`src/rtl/module_reg_f_pkg.sv`:
```
// Shared datapath definitions: data width, register bus-select codes and
// the control-unit opcode set that drives the BusOut select lines.
package module_reg_f_pkg;

    localparam int DATA_W = 8;

    typedef logic [DATA_W-1:0] data_t;

    // Bus-select codes placed on BusOut by the control unit; one per datapath register
    typedef enum logic [7:0] {
        BUS_NONE  = 8'd0,
        BUS_PC    = 8'd10,
        BUS_IR    = 8'd11,
        BUS_ACC   = 8'd12,
        BUS_REG_B = 8'd16,
        BUS_REG_C = 8'd17,
        BUS_REG_D = 8'd18,
        BUS_REG_E = 8'd19,
        BUS_REG_F = 8'd20,
        BUS_REG_G = 8'd21,
        BUS_REG_H = 8'd22,
        BUS_MDR   = 8'd23,
        BUS_MAR   = 8'd24
    } bus_id_e;

    localparam logic [7:0] REG_F_ID = 8'd20;

    typedef enum logic [3:0] {
        OP_NOP  = 4'h0,
        OP_LOAD = 4'h1,
        OP_STORE= 4'h2,
        OP_MOV  = 4'h3,
        OP_ADD  = 4'h4,
        OP_SUB  = 4'h5,
        OP_INC  = 4'h6,
        OP_JMP  = 4'h7,
        OP_JZ   = 4'h8,
        OP_JNZ  = 4'h9,
        OP_HALT = 4'hF
    } ctrl_op_e;

    function automatic logic isSelected(input logic wen,
                                        input logic [7:0] busOut,
                                        input logic [7:0] regId);
        return wen && (busOut == regId);
    endfunction

endpackage

```
`src/rtl/module_reg_f_if.sv`:
```
// Register-file write path and readback bundle between the control unit
// (master) and an addressable datapath register (slave).
interface module_reg_f_if
    import module_reg_f_pkg::*;
    ();

    logic       wen;
    logic [7:0] busOut;
    logic       inc;
    data_t      din;
    data_t      dout;
    logic       z;

    modport master (
        output wen,
        output busOut,
        output inc,
        output din,
        input  dout,
        input  z
    );

    modport slave (
        input  wen,
        input  busOut,
        input  inc,
        input  din,
        output dout,
        output z
    );

endinterface

```
`src/rtl/module_reg_f_inc8.sv`:
```
// Plain modulo-2^W incrementer, kept separate so the PC can reuse it.
module module_reg_f_inc8 #(
    parameter int W = 8
) (
    input  logic [W-1:0] i_a,
    output logic [W-1:0] o_sum
);

    // Carry out of the top bit is dropped, giving natural wrap to zero
    assign o_sum = i_a + {{(W-1){1'b0}}, 1'b1};

endmodule

```
`src/rtl/module_reg_f.sv`:
```
// Addressable 8-bit general register with self-increment and zero flag.
// A bus write addressed to REG_ID beats an increment; reset clears at once.
module module_reg_f
    import module_reg_f_pkg::*;
#(
    parameter logic [7:0] REG_ID = REG_F_ID
) (
    input  logic          i_clk,
    input  logic          i_rst_n,
    module_reg_f_if.slave bus
);

    data_t r_data;
    data_t w_incValue;
    logic  w_sel;

    assign w_sel = isSelected(bus.wen, bus.busOut, REG_ID);

    module_reg_f_inc8 #(
        .W (DATA_W)
    ) u_inc8 (
        .i_a   (r_data),
        .o_sum (w_incValue)
    );

    always_ff @(posedge i_clk or negedge i_rst_n) begin
        if (!i_rst_n) begin
            r_data <= '0;
        end else if (w_sel) begin
            r_data <= bus.din;
        end else if (bus.inc) begin
            r_data <= w_incValue;
        end
    end

    assign bus.dout = r_data;
    assign bus.z    = (r_data == '0);

endmodule

```
`src/flat_wrapper.sv`:
```
// flat-port wrapper written by rule: the top's interface ports become plain ports
module module_reg_f_flat import module_reg_f_pkg::*;
#(
    parameter logic [7:0] REG_ID = REG_F_ID
)
  (i_clk, i_rst_n, bus_wen, bus_busOut, bus_inc, bus_din, bus_dout, bus_z);
  module_reg_f_if bus_i ();
  input  logic i_clk;
  input  logic i_rst_n;
  input wire logic [$bits(bus_i.wen)-1:0] bus_wen;
  input wire logic [$bits(bus_i.busOut)-1:0] bus_busOut;
  input wire logic [$bits(bus_i.inc)-1:0] bus_inc;
  input wire logic [$bits(bus_i.din)-1:0] bus_din;
  output wire logic [$bits(bus_i.dout)-1:0] bus_dout;
  output wire logic [$bits(bus_i.z)-1:0] bus_z;
  assign bus_i.wen = bus_wen;
  assign bus_i.busOut = bus_busOut;
  assign bus_i.inc = bus_inc;
  assign bus_i.din = bus_din;
  assign bus_dout = bus_i.dout;
  assign bus_z = bus_i.z;
  module_reg_f #(.REG_ID(REG_ID)) u_core (.i_clk(i_clk), .i_rst_n(i_rst_n), .bus(bus_i));
endmodule
```
`config.mk`:
```
export PLATFORM = ihp-sg13g2
export DESIGN_NAME = module_reg_f_flat
export DESIGN_NICKNAME = d
export VERILOG_FILES = /design/src/rtl/module_reg_f_pkg.sv /design/src/rtl/module_reg_f_if.sv /design/src/rtl/module_reg_f_inc8.sv /design/src/rtl/module_reg_f.sv /design/src/flat_wrapper.sv
export SDC_FILE = /design/constraint.sdc
export NUM_CORES = 1
export LEC_CHECK = 0
export BUFFER_PORTS_ARGS = -buffer_cell sg13g2_buf_2
export CORE_AREA = 20 20 83 86
export DETAILED_ROUTE_END_ITERATION = 10
export DIE_AREA = 0 0 103 106
export PLACE_DENSITY_LB_ADDON = 0.12
export SETUP_SLACK_MARGIN = 0.02
export SLEW_MARGIN = 30
export SYNTH_ARGS = -nofsm -noshare
export SYNTH_HDL_FRONTEND = slang
export SYNTH_SLANG_ARGS = --single-unit
export TNS_END_PERCENT = 30
```
`constraint.sdc`:
```
create_clock -name i_clk -period 2.58 [get_ports i_clk]
set_clock_uncertainty 0.15 [all_clocks]
set_input_delay 0.387 -clock i_clk [delete_from_list [all_inputs] [get_ports i_clk]]
set_output_delay 0.387 -clock i_clk [all_outputs]
set_load 0.005 [all_outputs]
```
==> results of run 1 <==
final cells by class:
cell class	count	area share (%)
clock buffer	3	2.50
multi-input combinational	30	37.5
sequential	8	36.0
timing repair buffer	29	24.0
per-layer routing:
layer | routed length [µm] | track usage (%) | up-vias
Metal5 | 0 | 0 | -
Metal4 | 0 | 0 | 0
Metal3 | 1010 | 4.58 | 0
Metal2 | 935 | 6.44 | 131
Metal1 | - | - | 210
cells in the mapped netlist:
cell type / instances / share of area (%)
mux2_1: 8 / 18
nor3_2: 1 / 2.0
or4_1: 1 / 1.8
dfrbpq_1: 8 / 48
nand2_1: 3 / 2.7
buf_4: 1 / 1.8
xor2_1: 2 / 3.6
xnor2_1: 6 / 11
and2_1: 2 / 2.2
and4_1: 1 / 1.8
nor4_1: 2 / 2.7
nand4_1: 2 / 2.7
nand3_1: 2 / 2.2
stage by stage:
stage,hold WS (ps),instance area (µm²),worst slack [ps],power [µW],utilization (%)
after floorplan,238,815,1300,362,-
after global placement,263,1060,1110,434,28.1
after detailed placement,264,1060,1100,434,28.1
after CTS,264,1090,1250,485,28.8
after global routing,250,1090,1160,513,28.8
final,270,1090,1260,476,28.8
cells by family after synthesis:
| family | after synthesis | synth area share (%) |
|---|---|---|
| and+or+nand+nor | 14 | 18.0 |
| xor gates and xnor gates | 8 | 14.3 |
| muxes | 8 | 17.8 |
| DFF | 8 | 48.1 |
| buffers and inverters | 1 | 1.78 |
report_power, final:
group          internal (µW)  total, µW  switching, µW
Combinational           94.5        139           44.5
Clock                   23.0       49.9           26.8
Sequential               244        287           43.6
worst max-delay path, cell delays in order:
cell and delay (ps):
buf_2 60, or4_1 210, nor3_2 70, nand4_1 110, buf_1 200, mux2_1 170
path summary, 6_finish.rpt:
kind                                      end  depth (start not counted)          startpoint
max                        u_core.bus.dout[4]                          6       bus_busOut[0]
min                        u_core.bus.dout[7]                          2          bus_din[7]
max reg2reg                u_core.bus.dout[7]                          4  u_core.bus.dout[0]
min reg2reg                u_core.bus.dout[7]                          2  u_core.bus.dout[7]
max in group asynchronous  u_core.bus.dout[3]                          1             i_rst_n
min in group asynchronous  u_core.bus.dout[2]                          1             i_rst_n
==> results.json, run 1 <==
{
  "status": "complete, no violations",
  "critPathMaxFanout": 8,
  "crit_path_start_kind": "primary input",
  "multiInputGateArea_um2": 408,
  "worst_pin_slew_ps": 236,
  "setup_viol": 0,
  "io_buffer_count": 28,
  "cts.sinks": 8,
  "grt_pass1_wl_um": 2940,
  "fill_cells": 266,
  "final.period_utilization_pct": 51.2,
  "drt_iter0_markers": 28,
  "root_buffer": "buf_2",
  "synth_seq_cells": 8,
  "routed_wl_um": 1950,
  "syn_area_um2": 815,
  "largest_register_ffs": 8,
  "vias": 341,
  "hold_buffers": 0,
  "wl_per_cell_um": 27.9,
  "syn_nets": 59,
  "power_per_cell_area_mw_per_mm2": 438,
  "final_cell_mix": "buf_2 (31), mux2_1 (8), dfrbpq_1 (8)",
  "antenna_found_initial": 0,
  "io_pins": 29,
  "clk_latency_ps": 150,
  "rsz0062_at_grt": "no",
  "drv_cap": 0,
  "period_minus_slack_ps": 1320,
  "leakage_uw": 0.171,
  "drc": 0,
  "ys_types": 13,
  "drv_slew": 0,
  "hp-class": "primary input to flip-flop",
  "die_w_um": 103,
  "place_congestion": 0.535,
  "post-cts-setup-buffers": 0,
  "worstSetupPathType": "primary input to flip-flop",
  "avgViaCountPerCell": 4.87,
  "fmax_mhz": 757,
  "drive_above_1_share_pct": 45.7,
  "rows": 16,
  "grt-ovfl-total": 0,
  "grt_pass1_vias": 411,
  "antenna_cells": 0,
  "taps": 0,
  "firstDrtPassIters": 3,
  "cp_data_required_time_ps": 2470,
  "final_common_cell": "buf_2",
  "yosysWarnings": 1,
  "grt_max_degree": 9,
  "dieArea_mm2": 0.0109,
  "dp.cells": 67,
  "htree_levels": 1,
  "cts_buffers": 3,
  "cts_buffer_depth": 2,
  "place_hpwl_um": 1610,
  "final_hold_viol_count": 0,
  "area_growth_pct": 33.6,
  "nNetsFinal": 92,
  "die_y_um": 106,
  "final-seq-area_um2": 392,
  "cts_resized": 0,
  "arrival_ps": 1210,
  "initial_utilization_pct": 21.6,
  "setup_tns_ps": 0,
  "syn-instance-count": 39,
  "cts_tree": "built",
  "grt_usage_pct": 2.69,
  "drv_fanout": 0,
  "drtAntennaViolNets": 0,
  "ir_worst_vdd_uv": 1550,
  "slew_headroom_pct": 90.6,
  "cts.clk_slew.worst_paths_ps": 50,
  "syn_avg_cell_area_um2": 20.9,
  "fin_cells": 70,
  "ys_seq_area_share_pct": 48.1,
  "r2r_slack_ps": 1410,
  "end_kind": "flip-flop",
  "coreArea_mm2": 0.00377
}
(Power assumes the default switching activity.)
==> run 2, diff against run 1 <==
--- a/config.mk
+++ b/config.mk
@@ -5,6 +5,7 @@
 export SDC_FILE = /design/constraint.sdc
 export NUM_CORES = 1
 export LEC_CHECK = 0
+export ABC_AREA = 1
 export BUFFER_PORTS_ARGS = -buffer_cell sg13g2_buf_2
 export CORE_AREA = 20 20 83 86
 export DETAILED_ROUTE_END_ITERATION = 10
==> constraint.sdc (replaced) <==
create_clock -name i_clk -period 1.2 [get_ports i_clk]
set_clock_uncertainty 0.15 [all_clocks]
set_input_delay 0.18 -clock i_clk [delete_from_list [all_inputs] [get_ports i_clk]]
set_output_delay 0.18 -clock i_clk [all_outputs]
set_load 0.005 [all_outputs]
==> run 2 against run 1 <==
Die area did not move. Setup slack lost 1200 ps. Utilization up 9.3 points. Via count grew 85%. Clock-buffer cell count unchanged. Sequential share of layout area shrank 8.1 points. Critical path depth fell by 2. Sequential cell count is the same. Hold slack worse by 210 ps. Total power rose by 130%. Area after synthesis is 33% higher. Wire length up 35%. Critical endpoint is now bus_z. Highest routed layer is now Metal4.
==> results.json, run 2 <==
{
  "syn_avg_cell_area_um2": 12.9,
  "rsz0062_at_grt": "yes",
  "hp-start": "bus_din[0]",
  "drv_cap": 0,
  "slew_headroom_pct": 94.4,
  "reg2reg_depth": 8,
  "crit_family": "simple AND/OR/NAND/NOR gates",
  "die_w_um": 103,
  "worstSetupPathType": "flip-flop to primary output",
  "crit_path_start_kind": "flip-flop",
  "cts.sinks": 8,
  "yosysWarnings": 1,
  "ys_types": 21,
  "cts_tree": "built",
  "crit_path_cell_trace": "inv_4 > nand4_1 > nor4_2 > buf_2",
  "synth_largest_area_cell": "dfrbpq_1",
  "io_pins": 29,
  "root_buffer": "buf_2",
  "setup_tns_ps": 0,
  "r2r_slack_ps": 110,
  "pre_cts_ws_ps": 26.5,
  "wl_metal2_um": 1360,
  "syn-instance-count": 84,
  "worst_pin_slew_ps": 140,
  "avgViaCountPerCell": 5.17,
  "place_hpwl_um": 2170,
  "drtAntennaViolNets": 0,
  "synth_top_area_share_pct": 36.2,
  "ys_top_cells_by_count": "nand2_1 (15), nor2_1 (9), dfrbpq_1 (8)",
  "antenna_found_initial": 0,
  "cts.clk_slew.worst_paths_ps": 50,
  "grt_pass1_wl_um": 4090,
  "wl_metal4_um": 3,
  "synth_most_common_cell": "nand2_1",
  "drv_slew": 0,
  "leakage_uw": 0.151,
  "final.period_utilization_pct": 93.4,
  "area_growth_pct": 33.1,
  "cts_buffers": 3,
  "ir_worst_vdd_uv": 4710,
  "power_switching_uw": 320,
  "cp_data_required_time_ps": 870,
  "power_frac_comb_pct": 35.0,
  "final.setup.worst_slack_ps": 79.7,
  "fin_total_pwr_uw": 1090,
  "ys_seq_area_share_pct": 36.2,
  "nNetsFinal": 144,
  "hp-class": "primary input to flip-flop",
  "antenna_cells": 0,
  "slowest_delay_ps": 210,
  "final_common_cell": "buf_2",
  "pwr-share-seq_pct": 55.5,
  "ys.flop_type": "dfrbpq_1",
  "power_per_cell_area_mw_per_mm2": 758,
  "grt_pass1_vias": 662,
  "io_buffer_count": 28,
  "drt_iter0_markers": 23,
  "drive_above_1_share_pct": 45.1,
  "status": "complete, no violations",
  "clkPwrFrac_pct": 9.5,
  "grt_usage_pct": 3.50,
  "routed_wl_um": 2640,
  "period_minus_slack_ps": 1120,
  "vias": 631,
  "largest_register_ffs": 8,
  "hold_depth": 3,
  "cts_buffer_depth": 2,
  "arrival_ps": 790,
  "die_y_um": 106,
  "p_int_uw": 771,
  "grt_max_degree": 9,
  "fill_cells": 259,
  "firstDrtPassIters": 2,
  "p_sw_share_pct": 29.3,
  "r2r-start": "u_core.bus.dout[1]",
  "dieArea_mm2": 0.0109,
  "end_kind": "primary output",
  "final_cell_mix": "buf_2 (32), nand2_1 (15), nor2_1 (9)",
  "synth_seq_cells": 8,
  "place_congestion": 0.546,
  "route.metal3.wl_um": 1280,
  "setup_viol": 0,
  "syn_area_mm2": 0.00108,
  "syn_nets": 104,
  "timing.rr.end": "u_core.bus.dout[6]",
  "ys_top_cells_by_area": "dfrbpq_1 (36%), nand2_1 (10%), nand2_2 (6.0%), nor2_1 (6.0%), nand3_1 (5.9%)",
  "final_hold_viol_count": 0,
  "coreArea_mm2": 0.00377,
  "grt-ovfl-total": 0,
  "slowest_stage": "dfrbpq_2",
  "fmax_mhz": 893,
  "holdPathEnd": "u_core.bus.dout[0]",
  "rows": 16,
  "drc": 0,
  "initial_utilization_pct": 28.7,
  "drv_fanout": 0,
  "clk_latency_ps": 150,
  "critPathBufInv": 2,
  "finalCoreUtilization_pct": 38.1,
  "htree_levels": 1,
  "critPathMaxFanout": 4,
  "wl_per_cell_um": 21.6,
  "taps": 0
}
==> run 2: per-stage QoR <==
step	std cells	hold slack, ps	area [µm²]
4_1_cts	118	57.7	1390
6_report	122	60.1	1440
2_1_floorplan	84	127	1080
3_3_place_gp	115	173	1350
5_1_grt	122	70.0	1440
3_5_place_dp	115	172	1350
==> run 2: worst max-delay path by stage <==
stage	to	slack [ps]	depth (start not counted)	start
after floorplan	u_core.bus.dout[6]	170	8	u_core.bus.dout[0]
after global placement	u_core.bus.dout[6]	40	9	bus_busOut[7]
after detailed placement	u_core.bus.dout[6]	30	9	bus_busOut[7]
after CTS	bus_z	30	4	u_core.bus.dout[0]
after global routing	bus_z	-1	4	u_core.bus.dout[2]
final	bus_z	80	4	u_core.bus.dout[2]
==> run 2: cells by family after synthesis <==
kind of cell | count (synthesis) | synth area share, %
flops | 8 | 36.2
buf+inv | 10 | 6.54
simple gates | 54 | 46.1
compound gates | 10 | 8.39
xor+xnor | 2 | 2.68
==> run 2: layout make-up <==
cell class              count  area, µm²  area share [%]
multi-input cells          66        635            44.1
flip-flops and latches      8        401            27.9
repair buffers             36        314            21.8
inverters                   9       61.7            4.29
clock buffers               3       27.2            1.89
==> run 2: tightest hold or removal path, delay by kind of cell <==
kind	cells	cell delay (ps)
buf+inv	1	60
simple gates	1	60
compound gates	1	30
==> run 2: power groups by stage <==
| stage | combinational, µW | clock [µW] | sequential, µW |
|---|---|---|---|
| 6_report | 382 | 103 | 605 |
| 5_1_grt | 430 | 118 | 617 |
| 4_1_cts | 354 | 107 | 592 |
| 3_5_place_dp | 348 | 0 | 595 |
| 3_3_place_gp | 352 | 0 | 593 |
| 2_1_floorplan | 184 | 0 | 585 |
==> run 2: repair_timing <==
| item | 4_1_cts | 5_1_grt |
|---|---|---|
| gates resized for setup | 1 | 9 |
| pin swaps | 0 | 4 |
| endpoints found under the hold margin | 0 | 0 |
| setup endpoints to repair | 1 | 4 |
| setup buffers | 0 | 4 |
| hold buffers | 0 | 0 |
==> run 2: per-layer routing <==
layer   up-vias  part of all wire (%)  track usage [%]
Metal5        -                     0                0
Metal2      273                    52             8.92
Metal1      356                     -                -
Metal4        0                  0.11                0
Metal3        2                    48             5.56
==> run 3, diff against run 2 <==
--- a/config.mk
+++ b/config.mk
@@ -10,6 +10,7 @@
 export CORE_AREA = 20 20 83 86
 export DETAILED_ROUTE_END_ITERATION = 10
 export DIE_AREA = 0 0 103 106
+export GPL_TIMING_DRIVEN = 0
 export PLACE_DENSITY_LB_ADDON = 0.12
 export SETUP_SLACK_MARGIN = 0.02
 export SLEW_MARGIN = 30
==> run 3 against run 2 <==
Critical path depth unchanged. Utilization down 1.2 points. Sequential power about the same. Critical path type unchanged. Largest power group unchanged.
==> results.json, run 3 (synthesis results as in run 2) <==
{
  "status": "complete, no violations",
  "place_congestion": 0.550,
  "drc": 0,
  "dieArea_mm2": 0.0109,
  "period_minus_slack_ps": 1120,
  "hold_buffers": 0,
  "final.period_utilization_pct": 93.0,
  "arrival_ps": 790,
  "crit_path_start_kind": "flip-flop",
  "drv_fanout": 0,
  "area_growth_pct": 28.9,
  "power_per_cell_area_mw_per_mm2": 748,
  "setup_tns_ps": 0,
  "setup_viol": 0,
  "wl_per_cell_um": 21.7,
  "routed_wl_um": 2540,
  "avgViaCountPerCell": 5.09,
  "place_hpwl_um": 2120,
  "route.metal3.wl_um": 1220,
  "drtAntennaViolNets": 0,
  "wl_metal2_um": 1300,
  "cts_buffer_depth": 2,
  "antenna_found_initial": 0,
  "die_y_um": 106,
  "cts.sinks": 8,
  "fin_total_pwr_uw": 1040,
  "vias": 595,
  "largest_register_ffs": 8,
  "grt_pass1_vias": 685,
  "end_kind": "primary output",
  "drv_slew": 0,
  "htree_levels": 1,
  "rsz0062_at_grt": "yes",
  "drive_above_1_share_pct": 43.6,
  "clk_latency_ps": 150,
  "root_buffer": "buf_2",
  "grt_usage_pct": 3.52,
  "slowest_stage": "dfrbpq_2",
  "taps": 0,
  "grt_max_degree": 9,
  "drv_cap": 0,
  "hold_depth": 3,
  "firstDrtPassIters": 2,
  "grt-ovfl-total": 0,
  "initial_utilization_pct": 28.7,
  "antenna_cells": 0,
  "drt_iter0_markers": 25,
  "final_hold_viol_count": 0,
  "grt_pass1_wl_um": 4130,
  "critPathMaxFanout": 6,
  "reg2reg_depth": 8,
  "cts.clk_slew.worst_paths_ps": 50,
  "wl_metal4_um": 18,
  "cts_buffers": 3,
  "io_pins": 29,
  "hold_slack_ps": 52.2,
  "fmax_mhz": 896,
  "rows": 16,
  "final_common_cell": "buf_2",
  "nNetsFinal": 139,
  "cp_data_required_time_ps": 870,
  "crit_path_cell_trace": "inv_1 > nand4_1 > nor4_2 > buf_2",
  "finalCoreUtilization_pct": 36.9,
  "ir_worst_vdd_uv": 3070,
  "leakage_uw": 0.153,
  "cts_tree": "built",
  "die_w_um": 103,
  "slowest_delay_ps": 220,
  "coreArea_mm2": 0.00377,
  "slew_headroom_pct": 94.3,
  "worstSetupPathType": "flip-flop to primary output",
  "fill_cells": 262,
  "final_cell_mix": "buf_2 (31), nand2_1 (15), nor2_1 (9)",
  "hp-class": "primary input to flip-flop",
  "worst_pin_slew_ps": 143,
  "io_buffer_count": 28
}
run 3: repair_timing:
item	CTS	global route
setup buffers	2	0
endpoints found under the setup margin	1	4
gates resized for setup	0	4
hold endpoints to repair	0	0
pin swaps	2	2
run 3: layout make-up:
class,instances,area [µm²],area share (%)
Multi-Input combinational cell,66,630,45.2
Buffer,1,14.5,1.04
Inverter,9,56.2,4.04
Sequential cell,8,397,28.5
Clock buffer,3,27.2,1.95
Timing Repair Buffer,30,269,19.3
run 3: power by group:
part / switching (µW) / total [µW] / internal, µW
logic: 157 / 329 / 172
registers: 89.5 / 608 / 519
clock network: 55.2 / 105 / 49.4
total: 302 / 1040 / 740
run 3: metrics by stage:
| step | std cells | instance area, µm² | worst slack, ps |
|---|---|---|---|
| CTS | 117 | 1380 | 22.6 |
| floorplan | 84 | 1080 | 166 |
| detailed placement | 112 | 1340 | 14.2 |
| global placement | 112 | 1340 | 17.6 |
| finish | 117 | 1390 | 83.5 |
| global route | 117 | 1390 | 18.1 |
run 3: layer usage:
metal / global-route usage, % / up-vias / share of wire (%)
Metal1: - / 345 / -
Metal2: 8.69 / 246 / 51
Metal3: 5.79 / 4 / 48
Metal4: 0 / 0 / 0.71
Metal5: 0 / - / 0
run 3: final timing paths:
path | startpoint | end | slack (ps)
worst max-delay path | u_core.bus.dout[4] | bus_z | 80
worst min-delay path | bus_din[0] | u_core.bus.dout[0] | 50
worst max register to register | u_core.bus.dout[0] | u_core.bus.dout[6] | 120
worst min register to register | u_core.bus.dout[4] | u_core.bus.dout[4] | 190
max in group asynchronous | i_rst_n | u_core.bus.dout[6] | 740
min in group asynchronous | i_rst_n | u_core.bus.dout[0] | 140
run 3: worst max-delay path, delay by kind of cell (launching register included):
| kind | cells | cell delay [ps] |
|---|---|---|
| flops | 1 | 220 |
| simple gates | 2 | 250 |
| buf+inv | 2 | 170 |
